==> src/rtl/z80_io_cycle_gen.sv <==
`default_nettype none
// ============================================================================
//  Module      : z80_io_cycle_gen
//  Description : Bus initiator for Z80-style IN/OUT cycles on the E800J I/O
//                bus. Accepts one request on a valid/ready handshake, runs
//                T1/T2/TW/T3 with nWAIT stretching and a timeout abort, and
//                returns read data plus an error flag on a one-cycle strobe.
//  Revision    : 1.0 - initial release
// ============================================================================
module z80_io_cycle_gen #(
   parameter int WAIT_STATES = 1,    // automatic TW states, 1..7
   parameter int TIMEOUT     = 255   // nWAIT-low TW cycles tolerated, 1..255
) (
   input  logic        CLK,
   input  logic        nRST,
   input  logic        REQ_VALID,
   output logic        REQ_READY,
   input  logic        REQ_WR,
   input  logic [15:0] REQ_ADDR,
   input  logic [7:0]  REQ_WDATA,
   output logic        RSP_VALID,
   output logic [7:0]  RSP_RDATA,
   output logic        RSP_ERR,
   output logic [15:0] A,
   output logic [7:0]  D_OUT,
   output logic        D_OE,
   input  logic [7:0]  D_IN,
   output logic        nIORQ,
   output logic        nRD,
   output logic        nWR,
   input  logic        nWAIT
);

   localparam logic [2:0] S_IDLE = 3'd0;
   localparam logic [2:0] S_T1   = 3'd1;
   localparam logic [2:0] S_T2   = 3'd2;
   localparam logic [2:0] S_TW   = 3'd3;
   localparam logic [2:0] S_T3   = 3'd4;

   localparam logic [2:0] WAIT_INIT = 3'(WAIT_STATES - 1);
   localparam logic [7:0] TO_LIMIT  = 8'(TIMEOUT);

   logic [2:0]  state_q, state_d;
   logic [2:0]  wait_q, wait_d;
   logic [7:0]  to_q, to_d;
   logic        err_q, err_d;
   logic        wr_q;
   logic [15:0] a_q;
   logic [7:0]  d_out_q;
   logic        d_oe_q;
   logic        niorq_q, nrd_q, nwr_q;
   logic        rsp_valid_q;
   logic [7:0]  rsp_rdata_q;
   logic        rsp_err_q;
   logic        accept;

   // Ready only in IDLE and never while reset is asserted.
   assign REQ_READY = nRST & (state_q == S_IDLE);
   assign accept    = REQ_VALID & REQ_READY;

   assign A         = a_q;
   assign D_OUT     = d_out_q;
   assign D_OE      = d_oe_q;
   assign nIORQ     = niorq_q;
   assign nRD       = nrd_q;
   assign nWR       = nwr_q;
   assign RSP_VALID = rsp_valid_q;
   assign RSP_RDATA = rsp_rdata_q;
   assign RSP_ERR   = rsp_err_q;

   // Next-state logic: T-state sequencing, wait-state countdown and timeout.
   always_comb begin
      state_d = state_q;
      wait_d  = wait_q;
      to_d    = to_q;
      err_d   = err_q;
      case (state_q)
         S_IDLE: if (accept) state_d = S_T1;
         S_T1:   state_d = S_T2;
         S_T2: begin
            state_d = S_TW;
            wait_d  = WAIT_INIT;
            to_d    = 8'd0;
            err_d   = 1'b0;
         end
         S_TW: begin
            if (wait_q != 3'd0) begin
               wait_d = wait_q - 3'd1;
            end else if (nWAIT) begin
               state_d = S_T3;
            end else if (to_q == TO_LIMIT) begin
               // Peripheral held nWAIT low for the full allowance: abort.
               state_d = S_T3;
               err_d   = 1'b1;
            end else begin
               to_d = to_q + 8'd1;
            end
         end
         S_T3:    state_d = S_IDLE;
         default: state_d = S_IDLE;
      endcase
   end

   // Registered state, bus drivers and response outputs.
   always_ff @(posedge CLK) begin
      if (!nRST) begin
         state_q     <= S_IDLE;
         wait_q      <= 3'd0;
         to_q        <= 8'd0;
         err_q       <= 1'b0;
         wr_q        <= 1'b0;
         a_q         <= 16'h0000;
         d_out_q     <= 8'h00;
         d_oe_q      <= 1'b0;
         niorq_q     <= 1'b1;
         nrd_q       <= 1'b1;
         nwr_q       <= 1'b1;
         rsp_valid_q <= 1'b0;
         rsp_rdata_q <= 8'h00;
         rsp_err_q   <= 1'b0;
      end else begin
         state_q     <= state_d;
         wait_q      <= wait_d;
         to_q        <= to_d;
         err_q       <= err_d;
         rsp_valid_q <= (state_q == S_T3);
         // Accept edge: set up T1 (address, and data drive for OUT).
         if (accept) begin
            wr_q    <= REQ_WR;
            a_q     <= REQ_ADDR;
            d_out_q <= REQ_WR ? REQ_WDATA : 8'h00;
            d_oe_q  <= REQ_WR;
         end
         // End of T1: assert IORQ and the direction strobe for T2 onwards.
         if (state_q == S_T1) begin
            niorq_q <= 1'b0;
            nrd_q   <= wr_q;
            nwr_q   <= ~wr_q;
         end
         // End of T3: release the bus and capture the response.
         if (state_q == S_T3) begin
            niorq_q     <= 1'b1;
            nrd_q       <= 1'b1;
            nwr_q       <= 1'b1;
            d_oe_q      <= 1'b0;
            rsp_err_q   <= err_q;
            rsp_rdata_q <= wr_q ? 8'h00 : (err_q ? 8'hFF : D_IN);
         end
      end
   end

endmodule
`default_nettype wire

==> config.mk <==
export PLATFORM = asap7
export DESIGN_NAME = z80_io_cycle_gen
export DESIGN_NICKNAME = d
export VERILOG_FILES = /design/src/rtl/z80_io_cycle_gen.sv
export SDC_FILE = /design/constraint.sdc
export NUM_CORES = 1
export LEC_CHECK = 0
export BUFFER_PORTS_ARGS = -buffer_cell BUFx2_ASAP7_75t_R
export CAP_MARGIN = 30
export CORE_MARGIN = 1.2
export CORE_UTILIZATION = 55
export CORNER = BC
export CTS_BUF_LIST = BUFx4_ASAP7_75t_R BUFx8_ASAP7_75t_R
export DETAILED_ROUTE_END_ITERATION = 7
export PLACE_DENSITY = 0.8
export SKIP_CTS_REPAIR_TIMING = 1
export SLEW_MARGIN = 20
export SYNTH_ARGS = -nofsm -noshare
export SYNTH_HDL_FRONTEND = slang
export SYNTH_SLANG_ARGS = --single-unit
==> constraint.sdc <==
# times in ps, capacitances in fF
create_clock -name CLK -period 353 [get_ports CLK]
set_input_delay 35.3 -clock CLK [delete_from_list [all_inputs] [get_ports CLK]]
set_output_delay 35.3 -clock CLK [all_outputs]
set_load 5 [all_outputs]
==> flow_summary.toml, run 1 <==
[power_and_ir_drop]
combPwrFrac = 0.187
clockPowerShare = 0.259
power_density_nw_per_um2 = 11000
power_leakage_uw = 0.0259
p_int_uw = 320
ir_drop_v = 0.00301
switchingPower_uw = 131
swShare = 0.291
power_frac_seq = 0.554

[synthesis]
syn-cell-area_sq_um = 34.2
yosysMostFrequentCell = "DFFHQNx1"
yosys_warnings = 1
synthTopCellsByCount = "DFFHQNx1, INVx1, AND3x1"
async_reset_ff_frac = 0
netlist.area_leader.share = 0.460
synthTopCellsByArea = "DFFHQNx1, AND3x1, AO21x1, INVx1, OR3x1"
synth.yosys.seq_area_share = 0.460
avgSynthCellArea_sq_um = 0.125
ys_types = 29
ys_dominant_reg_cell = "DFFHQNx1"
syn_inst = 273
synth_fp_nets = 310
synth_top_area_cell = "DFFHQNx1"
ys_ff_latch = 54

[detailed_routing]
wl_m2_microns = 245
viasPerCell = 6.27
drt_pre_antenna_iters = 3
drtIter0Drc = 67
antenna_left = 0
routedWlPerCell_microns = 1.63
drc = 0
vias = 2528
wirelength_microns = 655
dr_wl_m4_microns = 80
wl_m3_microns = 294

[setup_path]
cp_data_arrival_time_ps = 253
critPathRequiredTime_ps = 397
path_max_fanout = 25
crit_path_end_kind = "flip-flop"
start_kind = "flip-flop"
critPathKind = "reg -> reg"

[timing]
clock-skew-final_ps = 3.47
fmax_mhz = 4780
fin_crit_sh = 0.592
slew_headroom = 0.595
worst_pin_slew_ps = 130
period_needed_ps = 209
finalMaxSlewViolations = 0
rsz0062_at_grt = "no"
tns_ps = 0
hold_ws_ps = 1.44
hold_viol = 0
setup_violations = 0

[layout]
area_growth_pct = 19.6
nets = 383
fill_cells = 331
final_area_sq_um = 40.9
final_util = 0.692
n_antenna_cell = 0
final_cells = 403
layout-drive-gt1-share = 0.369

[placement]
port_buffers = 75
dp_hpwl_microns = 484
placed_cell_area_sq_um = 39.7
dp_cells = 389
routabilityCongestion = 0.539

[run]
max_cap_viol_count = 0

[die]
start_util = 0.578
die_x_microns = 10.3
rows = 28
ios = 76
core_sq_um = 59.2
die_h_microns = 10.3
dieArea_sq_um = 106

[grt]
grt_use_total = 0.0742
grt_pass1_vias = 2361
grt_pass1_wl_microns = 1060
gr-total-overflow = 0
grt_max_degree = 40

[status]
status = "completed"

[hold_path]
min_path_type = "in -> reg"

[clock_network]
clk_path_buf_depth = 2
cts-root-buf = "BUFx4"
cts_buffers = 5
cts_max_level = 2
cts_tree = "done"
path_clk_slew_ps = 23
clkLatencyLatePin_ps = 44
clock_sinks = 54
[cell usage in the layout (no fill, tap or decap), types with 2 or more instances in the layout]
master / Yosys / routed
OAI21x1: 6 / 6
AND2x2: 10 / 10
AO21x1: 29 / 29
AND4x1: 4 / 4
INVx3: 1 / 2
AOI21x1: 5 / 5
AND2x4: 2 / 2
OA211x2: 6 / 6
OR2x2: 12 / 12
AND3x1: 31 / 31
BUFx2: 7 / 81
OR3x1: 13 / 13
NAND2x1: 9 / 9
BUFx4: 0 / 5
AO32x1: 9 / 9
INVx1: 50 / 50
AO21x2: 2 / 2
NOR2x1: 3 / 3
OR4x1: 2 / 2
OA21x2: 4 / 4
DFFHQNx1: 54 / 54
[routing by layer]
| layer | share of wire | track usage | up-vias |
|---|---|---|---|
| M7 | 0 | 0 | - |
| M3 | 0.45 | 0.133 | 152 |
| M5 | 0.052 | 0.0281 | 0 |
| M2 | 0.37 | 0.156 | 1284 |
| M1 | - | - | 1051 |
| M6 | 0 | 0 | 0 |
| M4 | 0.12 | 0.0472 | 41 |
[power by group through the flow]
stage	Sequential, uW	Clock (uW)	Combinational, uW
global route	250	124	87.9
floorplan	256	0	69.2
global placement	259	0	82.6
detailed placement	259	0	82.9
finish	250	117	84.2
CTS	250	119	83.2
[worst paths after layout]
kind                           start            endpoint  slack [ps]  cells after the start
max          state_q[2]$_SDFFE_PN0P_   wr_q$_SDFFE_PN0P_         144                      4
min                     REQ_ADDR[11]  A[11]$_SDFFE_PN0P_           1                      2
max reg2reg  state_q[2]$_SDFFE_PN0P_   wr_q$_SDFFE_PN0P_         144                      4
min reg2reg       err_q$_SDFFE_PN0P_  err_q$_SDFFE_PN0P_          37                      1
[sequential cells by signal (all words and copies together), names as in the netlist]
| signal | count |
|---|---|
| nRD | 1 |
| RSP_VALID | 1 |
| nWR | 1 |
| D_OUT | 8 |
| state_q | 3 |
| wait_q | 3 |
| A | 16 |
| to_q | 8 |
| nIORQ | 1 |
| RSP_ERR | 1 |
| RSP_RDATA | 8 |
| wr_q | 1 |
| D_OE | 1 |
| err_q | 1 |
[layout make-up]
type	count	area, sq um	area share
Clock buffer	5	0.510	0.0125
Clock inverter	3	0.248	0.00605
Inverter	51	2.26	0.0552
Multi-Input combinational cell	152	14.6	0.355
Sequential cell	54	15.7	0.385
Tap cell	56	1.63	0.0399
Timing Repair Buffer	82	5.99	0.146
[kinds of logic after synthesis]
family          after synthesis  share of synthesized area
flops                        54                      0.460
simple gates                 89                      0.236
compound gates               63                      0.189
buf+inv                      67                      0.115
[worst max-delay path, stage by stage (launching register included)]
cell and delay, ps:
DFFHQNx1 64, AND4x1 37, NAND2x1 46, OR2x2 33
OA211x2 26
[stage by stage]
stage,power (uW),setup slack (ps)
2_1_floorplan,325,169
3_3_place_gp,341,142
3_5_place_dp,342,137
4_1_cts,451,142
5_1_grt,462,137
6_report,451,144
Power figures use the tool's default switching activity.
==> inputs of run 2 (changes only) <==
--- a/config.mk
+++ b/config.mk
@@ -8,11 +8,11 @@
 export BUFFER_PORTS_ARGS = -buffer_cell BUFx2_ASAP7_75t_R
 export CAP_MARGIN = 30
 export CORE_MARGIN = 1.2
-export CORE_UTILIZATION = 55
+export CORE_UTILIZATION = 49
 export CORNER = BC
 export CTS_BUF_LIST = BUFx4_ASAP7_75t_R BUFx8_ASAP7_75t_R
 export DETAILED_ROUTE_END_ITERATION = 7
-export PLACE_DENSITY = 0.8
+export PLACE_DENSITY = 0.75
 export SKIP_CTS_REPAIR_TIMING = 1
 export SLEW_MARGIN = 20
 export SYNTH_ARGS = -nofsm -noshare
==> constraint.sdc (replaced) <==
# times in ps, capacitances in fF
create_clock -name CLK -period 190 [get_ports CLK]
set_input_delay 19 -clock CLK [delete_from_list [all_inputs] [get_ports CLK]]
set_output_delay 19 -clock CLK [all_outputs]
set_load 5 [all_outputs]
==> run 2 against run 1 <==
First-iteration DRC count increased by 27%. Cell count increased by 10%. Register-to-register slack got worse by 130 ps. Global-route usage decreased by 0.37 points. Core utilization decreased by 3.9 points. Via count increased by 7.6%. Setup slack got worse by 130 ps. Die area increased by 9.3%. Total power increased by 88%. Clock-buffer cell count unchanged. Clock skew decreased by 0.33 ps. Critical path depth decreased by 2. Largest cell class unchanged. Largest power group unchanged. Highest routed layer unchanged.
==> flow_summary.toml, run 2 (synthesis results as in run 1) <==
[power_and_ir_drop]
power_density_nw_per_um2 = 19300
ir_drop_v = 0.00597
power_leakage_uw = 0.0287
fin_total_pwr_uw = 848

[run]
max_cap_viol_count = 0

[setup_path]
start_kind = "flip-flop"
critPathKind = "reg -> out"
crit_path_end_kind = "output pin"
rr_worst_depth = 5
r2r_slack_ps = 16
critPathRequiredTime_ps = 171
cp_data_arrival_time_ps = 156
rr_startpoint = "state_q[1]$_SDFFE_PN0P_"
path_max_fanout = 6
r2r-end = "to_q[3]$_SDFFE_PN0P_"

[layout]
layout-drive-gt1-share = 0.430
final_cell_mix = "BUFx2, DFFHQNx1, INVx1, AND3x1, AO21x1"
largest_reg_flops = 16
area_growth_pct = 28.5
final_common_cell = "BUFx2"
n_antenna_cell = 0
nets = 421

[hold_path]
min_path_type = "in -> reg"
worstHoldStart = "D_IN[1]"
hold_path_depth = 3
whs_endpoint = "RSP_RDATA[1]$_SDFFE_PN0P_"

[clock_network]
clk_path_buf_depth = 2
cts_buffers = 5
clock_sinks = 54
clkLatencyLatePin_ps = 44
path_clk_slew_ps = 22
cts_tree = "done"
cts_max_level = 2
cts-root-buf = "BUFx4"

[grt]
grt_use_total = 0.0705
grt_pass1_wl_microns = 1070
gr-total-overflow = 0
grt_max_degree = 40
grt_pass1_vias = 2410

[timing]
fmax_mhz = 5710
slew_headroom = 0.843
rsz0062_at_grt = "no"
clock-skew-final_ps = 3.15
fin_crit_sh = 0.922
setup_violations = 0
tns_ps = 0
hold_viol = 0
finalMaxSlewViolations = 0
worst_pin_slew_ps = 50.1
period_needed_ps = 175

[die]
core_sq_um = 67.4
start_util = 0.508
dieArea_sq_um = 116
ios = 76
rows = 30
die_x_microns = 10.8
die_h_microns = 10.8

[detailed_routing]
viasPerCell = 6.13
vias = 2720
drt_pre_antenna_iters = 4
antenna_left = 0
routedWlPerCell_microns = 1.58
drc = 0
drtIter0Drc = 85
wirelength_microns = 700

[status]
status = "completed"

[placement]
routabilityCongestion = 0.557
port_buffers = 75
dp_hpwl_microns = 504
run 2: cell count changes in the layout (fill, tap and decap cells not counted):
cell,previous run,this run
BUFx6f,0,1
BUFx3,1,12
BUFx2,81,107
INVx3,2,1
run 2: per-layer routing:
layer | share of wire | track usage | routed length, microns
M7 | 0 | 0 | 0
M4 | 0.13 | 0.0499 | 92
M5 | 0.051 | 0.0240 | 36
M2 | 0.37 | 0.146 | 259
M6 | 0 | 0 | 0
M3 | 0.44 | 0.128 | 311
run 2: worst max-delay path: stages, from the launching register on:
cell	delay [ps]
DFFHQNx1	53
AND4x1	35
BUFx2	24
run 2: layout make-up:
type	instances	area (sq um)
well taps	60	1.75
inverters	51	2.26
clock buffers	5	0.510
flip-flops and latches	54	15.7
multi-input cells	152	14.6
fillers	343	23.4
repair buffers	120	9.00
clock inverters	2	0.175
run 2: worst max path at each step:
stage / startpoint / end / slack (ps)
floorplan: state_q[2]$_SDFFE_PN0P_ / D_OUT[7]$_SDFFE_PN0P_ / 6
global placement: state_q[1]$_SDFFE_PN0P_ / to_q[3]$_SDFFE_PN0P_ / 17
detailed placement: state_q[1]$_SDFFE_PN0P_ / to_q[3]$_SDFFE_PN0P_ / 15
CTS: state_q[1]$_SDFFE_PN0P_ / REQ_READY / 15
global route: state_q[1]$_SDFFE_PN0P_ / REQ_READY / 11
finish: state_q[1]$_SDFFE_PN0P_ / REQ_READY / 15
run 2: report_power, final:
part | switching [uW] | leakage [uW] | internal (uW) | total [uW]
sequential | 9.33 | 0.00875 | 452 | 461
clock | 139 | 0.000511 | 70.9 | 210
combinational | 95.3 | 0.0194 | 81.6 | 177
run 2: metrics by stage:
step                setup WS [ps]  std cells  instance area, sq um  hold slack [ps]   util
floorplan                    5.52        273                  34.2             22.6      -
global placement             16.9        405                  41.0             34.4  0.608
detailed placement           14.8        405                  41.0             34.5  0.608
CTS                          14.6        412                  41.7            -14.7  0.618
global route                 10.7        444                  44.0             2.83  0.653
finish                       14.8        444                  44.0             3.88  0.653
==> inputs of run 3 (changes only) <==
--- a/config.mk
+++ b/config.mk
@@ -5,14 +5,15 @@
 export SDC_FILE = /design/constraint.sdc
 export NUM_CORES = 1
 export LEC_CHECK = 0
-export BUFFER_PORTS_ARGS = -buffer_cell BUFx2_ASAP7_75t_R
 export CAP_MARGIN = 30
 export CORE_MARGIN = 1.2
-export CORE_UTILIZATION = 49
+export CORE_UTILIZATION = 55
 export CORNER = BC
 export CTS_BUF_LIST = BUFx4_ASAP7_75t_R BUFx8_ASAP7_75t_R
 export DETAILED_ROUTE_END_ITERATION = 7
-export PLACE_DENSITY = 0.75
+export DONT_BUFFER_PORTS = 1
+export PLACE_DENSITY = 0.72
+export SETUP_SLACK_MARGIN = 15.0
 export SKIP_CTS_REPAIR_TIMING = 1
 export SLEW_MARGIN = 20
 export SYNTH_ARGS = -nofsm -noshare
==> run 3 against run 2 <==
Combinational power decreased by 9%. Worst hold slack worse by 1.9 ps. Setup slack better by 3.3 ps. Cell area decreased by 6.7%. Sequential power barely moved. Maximum frequency rose by 1.9%. Largest power group unchanged. Global-route usage fell by 0.21 points. Via count decreased by 3.3%. Cell count is 9.7% lower. Sequential share of layout area rose by 2.7 points.
==> flow_summary.toml, run 3 (synthesis results as in run 1) <==
[status]
status = "completed"

[layout]
area_growth_pct = 19.8
layout-drive-gt1-share = 0.371
final_cell_mix = "BUFx2, DFFHQNx1, INVx1, AND3x1, AO21x1"
final_common_cell = "BUFx2"
nets = 381
n_antenna_cell = 0
fill_cells = 287
largest_reg_flops = 16

[setup_path]
crit_buf_inv = 0
crit_path_end_kind = "flip-flop"
path_max_fanout = 6
crit_family = "simple AND/OR/NAND/NOR gates"
slowest_delay_ps = 48
critPathRequiredTime_ps = 234
slowest_stage = "DFFHQNx1"
path_cells = "NAND2x1, OR5x2, AO21x2, OR3x1, AO21x2"
cp_data_arrival_time_ps = 216
crit_top_cell = "AO21x2"
critPathKind = "reg -> reg"
start_kind = "flip-flop"

[timing]
hold_ws_ps = 2.02
period_needed_ps = 172
finalMaxSlewViolations = 0
rsz0062_at_grt = "yes"
worst_pin_slew_ps = 115
fin_crit_sh = 0.905
fmax_mhz = 5820
tns_ps = 0
hold_viol = 0
setup_violations = 0
clock-skew-final_ps = 3.04
slew_headroom = 0.642

[grt]
grt_pass1_wl_microns = 961
grt_max_degree = 41
grt_pass1_vias = 2105
grt_use_total = 0.0684
gr-total-overflow = 0

[clock_network]
clkLatencyLatePin_ps = 44
path_clk_slew_ps = 23
clk_path_buf_depth = 2
clock_sinks = 54
cts_max_level = 2
cts-root-buf = "BUFx4"
cts_tree = "done"
cts_buffers = 5

[detailed_routing]
drt_pre_antenna_iters = 4
vias = 2631
viasPerCell = 6.56
wirelength_microns = 708
routedWlPerCell_microns = 1.77
drtIter0Drc = 54
antenna_left = 0
drc = 0

[power_and_ir_drop]
fin_total_pwr_uw = 841
ir_drop_v = 0.00676
power_density_nw_per_um2 = 20500
power_leakage_uw = 0.0262

[hold_path]
min_path_type = "in -> reg"

[die]
rows = 28
start_util = 0.578
die_h_microns = 10.3
die_x_microns = 10.3
ios = 76
core_sq_um = 59.2
dieArea_sq_um = 106

[placement]
routabilityCongestion = 0.535
dp_hpwl_microns = 449
port_buffers = 0

[run]
max_cap_viol_count = 0
## run 3: changes by cell type in the layout (fill, tap and decap cells not counted)
cell / delta
BUFx2: -38
BUFx3: -2
DFFHQNx1: -2
DFFHQNx2: +2
INVx3: +1
## run 3: area by class of cell
cell class / count / area (sq um) / area share
clock buffers: 5 / 0.510 / 0.0124
inverters: 51 / 2.26 / 0.0551
repair buffers: 80 / 6.05 / 0.147
multi-input cells: 152 / 14.6 / 0.355
well taps: 56 / 1.63 / 0.0398
flip-flops and latches: 54 / 15.8 / 0.385
clock inverters: 3 / 0.248 / 0.00604
## run 3: worst min-delay path, stage by stage
cell and delay, ps:
OA21x2 14, NOR2x1 8, OA21x2 17
## run 3: layer usage
layer / routed length, microns / track usage / up-vias
M7: 0 / 0 / -
M6: 0 / 0 / 0
M5: 41 / 0.0289 / 0
M2: 251 / 0.145 / 1350
M4: 91 / 0.0458 / 42
M1: - / - / 1047
M3: 323 / 0.118 / 192
## run 3: power breakdown
part | switching (uW) | total (uW) | internal, uW | leakage, uW
combinational | 92.6 | 161 | 68.7 | 0.0168
sequential | 9.08 | 461 | 452 | 0.00884
clock | 145 | 219 | 73.8 | 0.000560
## run 3: path summary, 6_finish.rpt
path	start	end	slack (ps)	depth (start not counted)
hold / removal	nWAIT	state_q[0]$_SDFFE_PN0P_	2	3
setup / recovery	wait_q[1]$_SDFFE_PN0P_	to_q[2]$_SDFFE_PN0P_	18	5
setup reg to reg	wait_q[1]$_SDFFE_PN0P_	to_q[2]$_SDFFE_PN0P_	18	5
hold reg to reg	err_q$_SDFFE_PN0P_	err_q$_SDFFE_PN0P_	37	1
## run 3: through the flow
step | util | setup slack, ps | std cells | instance area [sq um]
floorplan | - | 6.56 | 273 | 34.2
global placement | 0.593 | 16.1 | 323 | 35.1
detailed placement | 0.593 | 12.7 | 323 | 35.1
CTS | 0.606 | 16.1 | 331 | 35.9
global route | 0.693 | 13.2 | 401 | 41.0
finish | 0.693 | 18.1 | 401 | 41.0
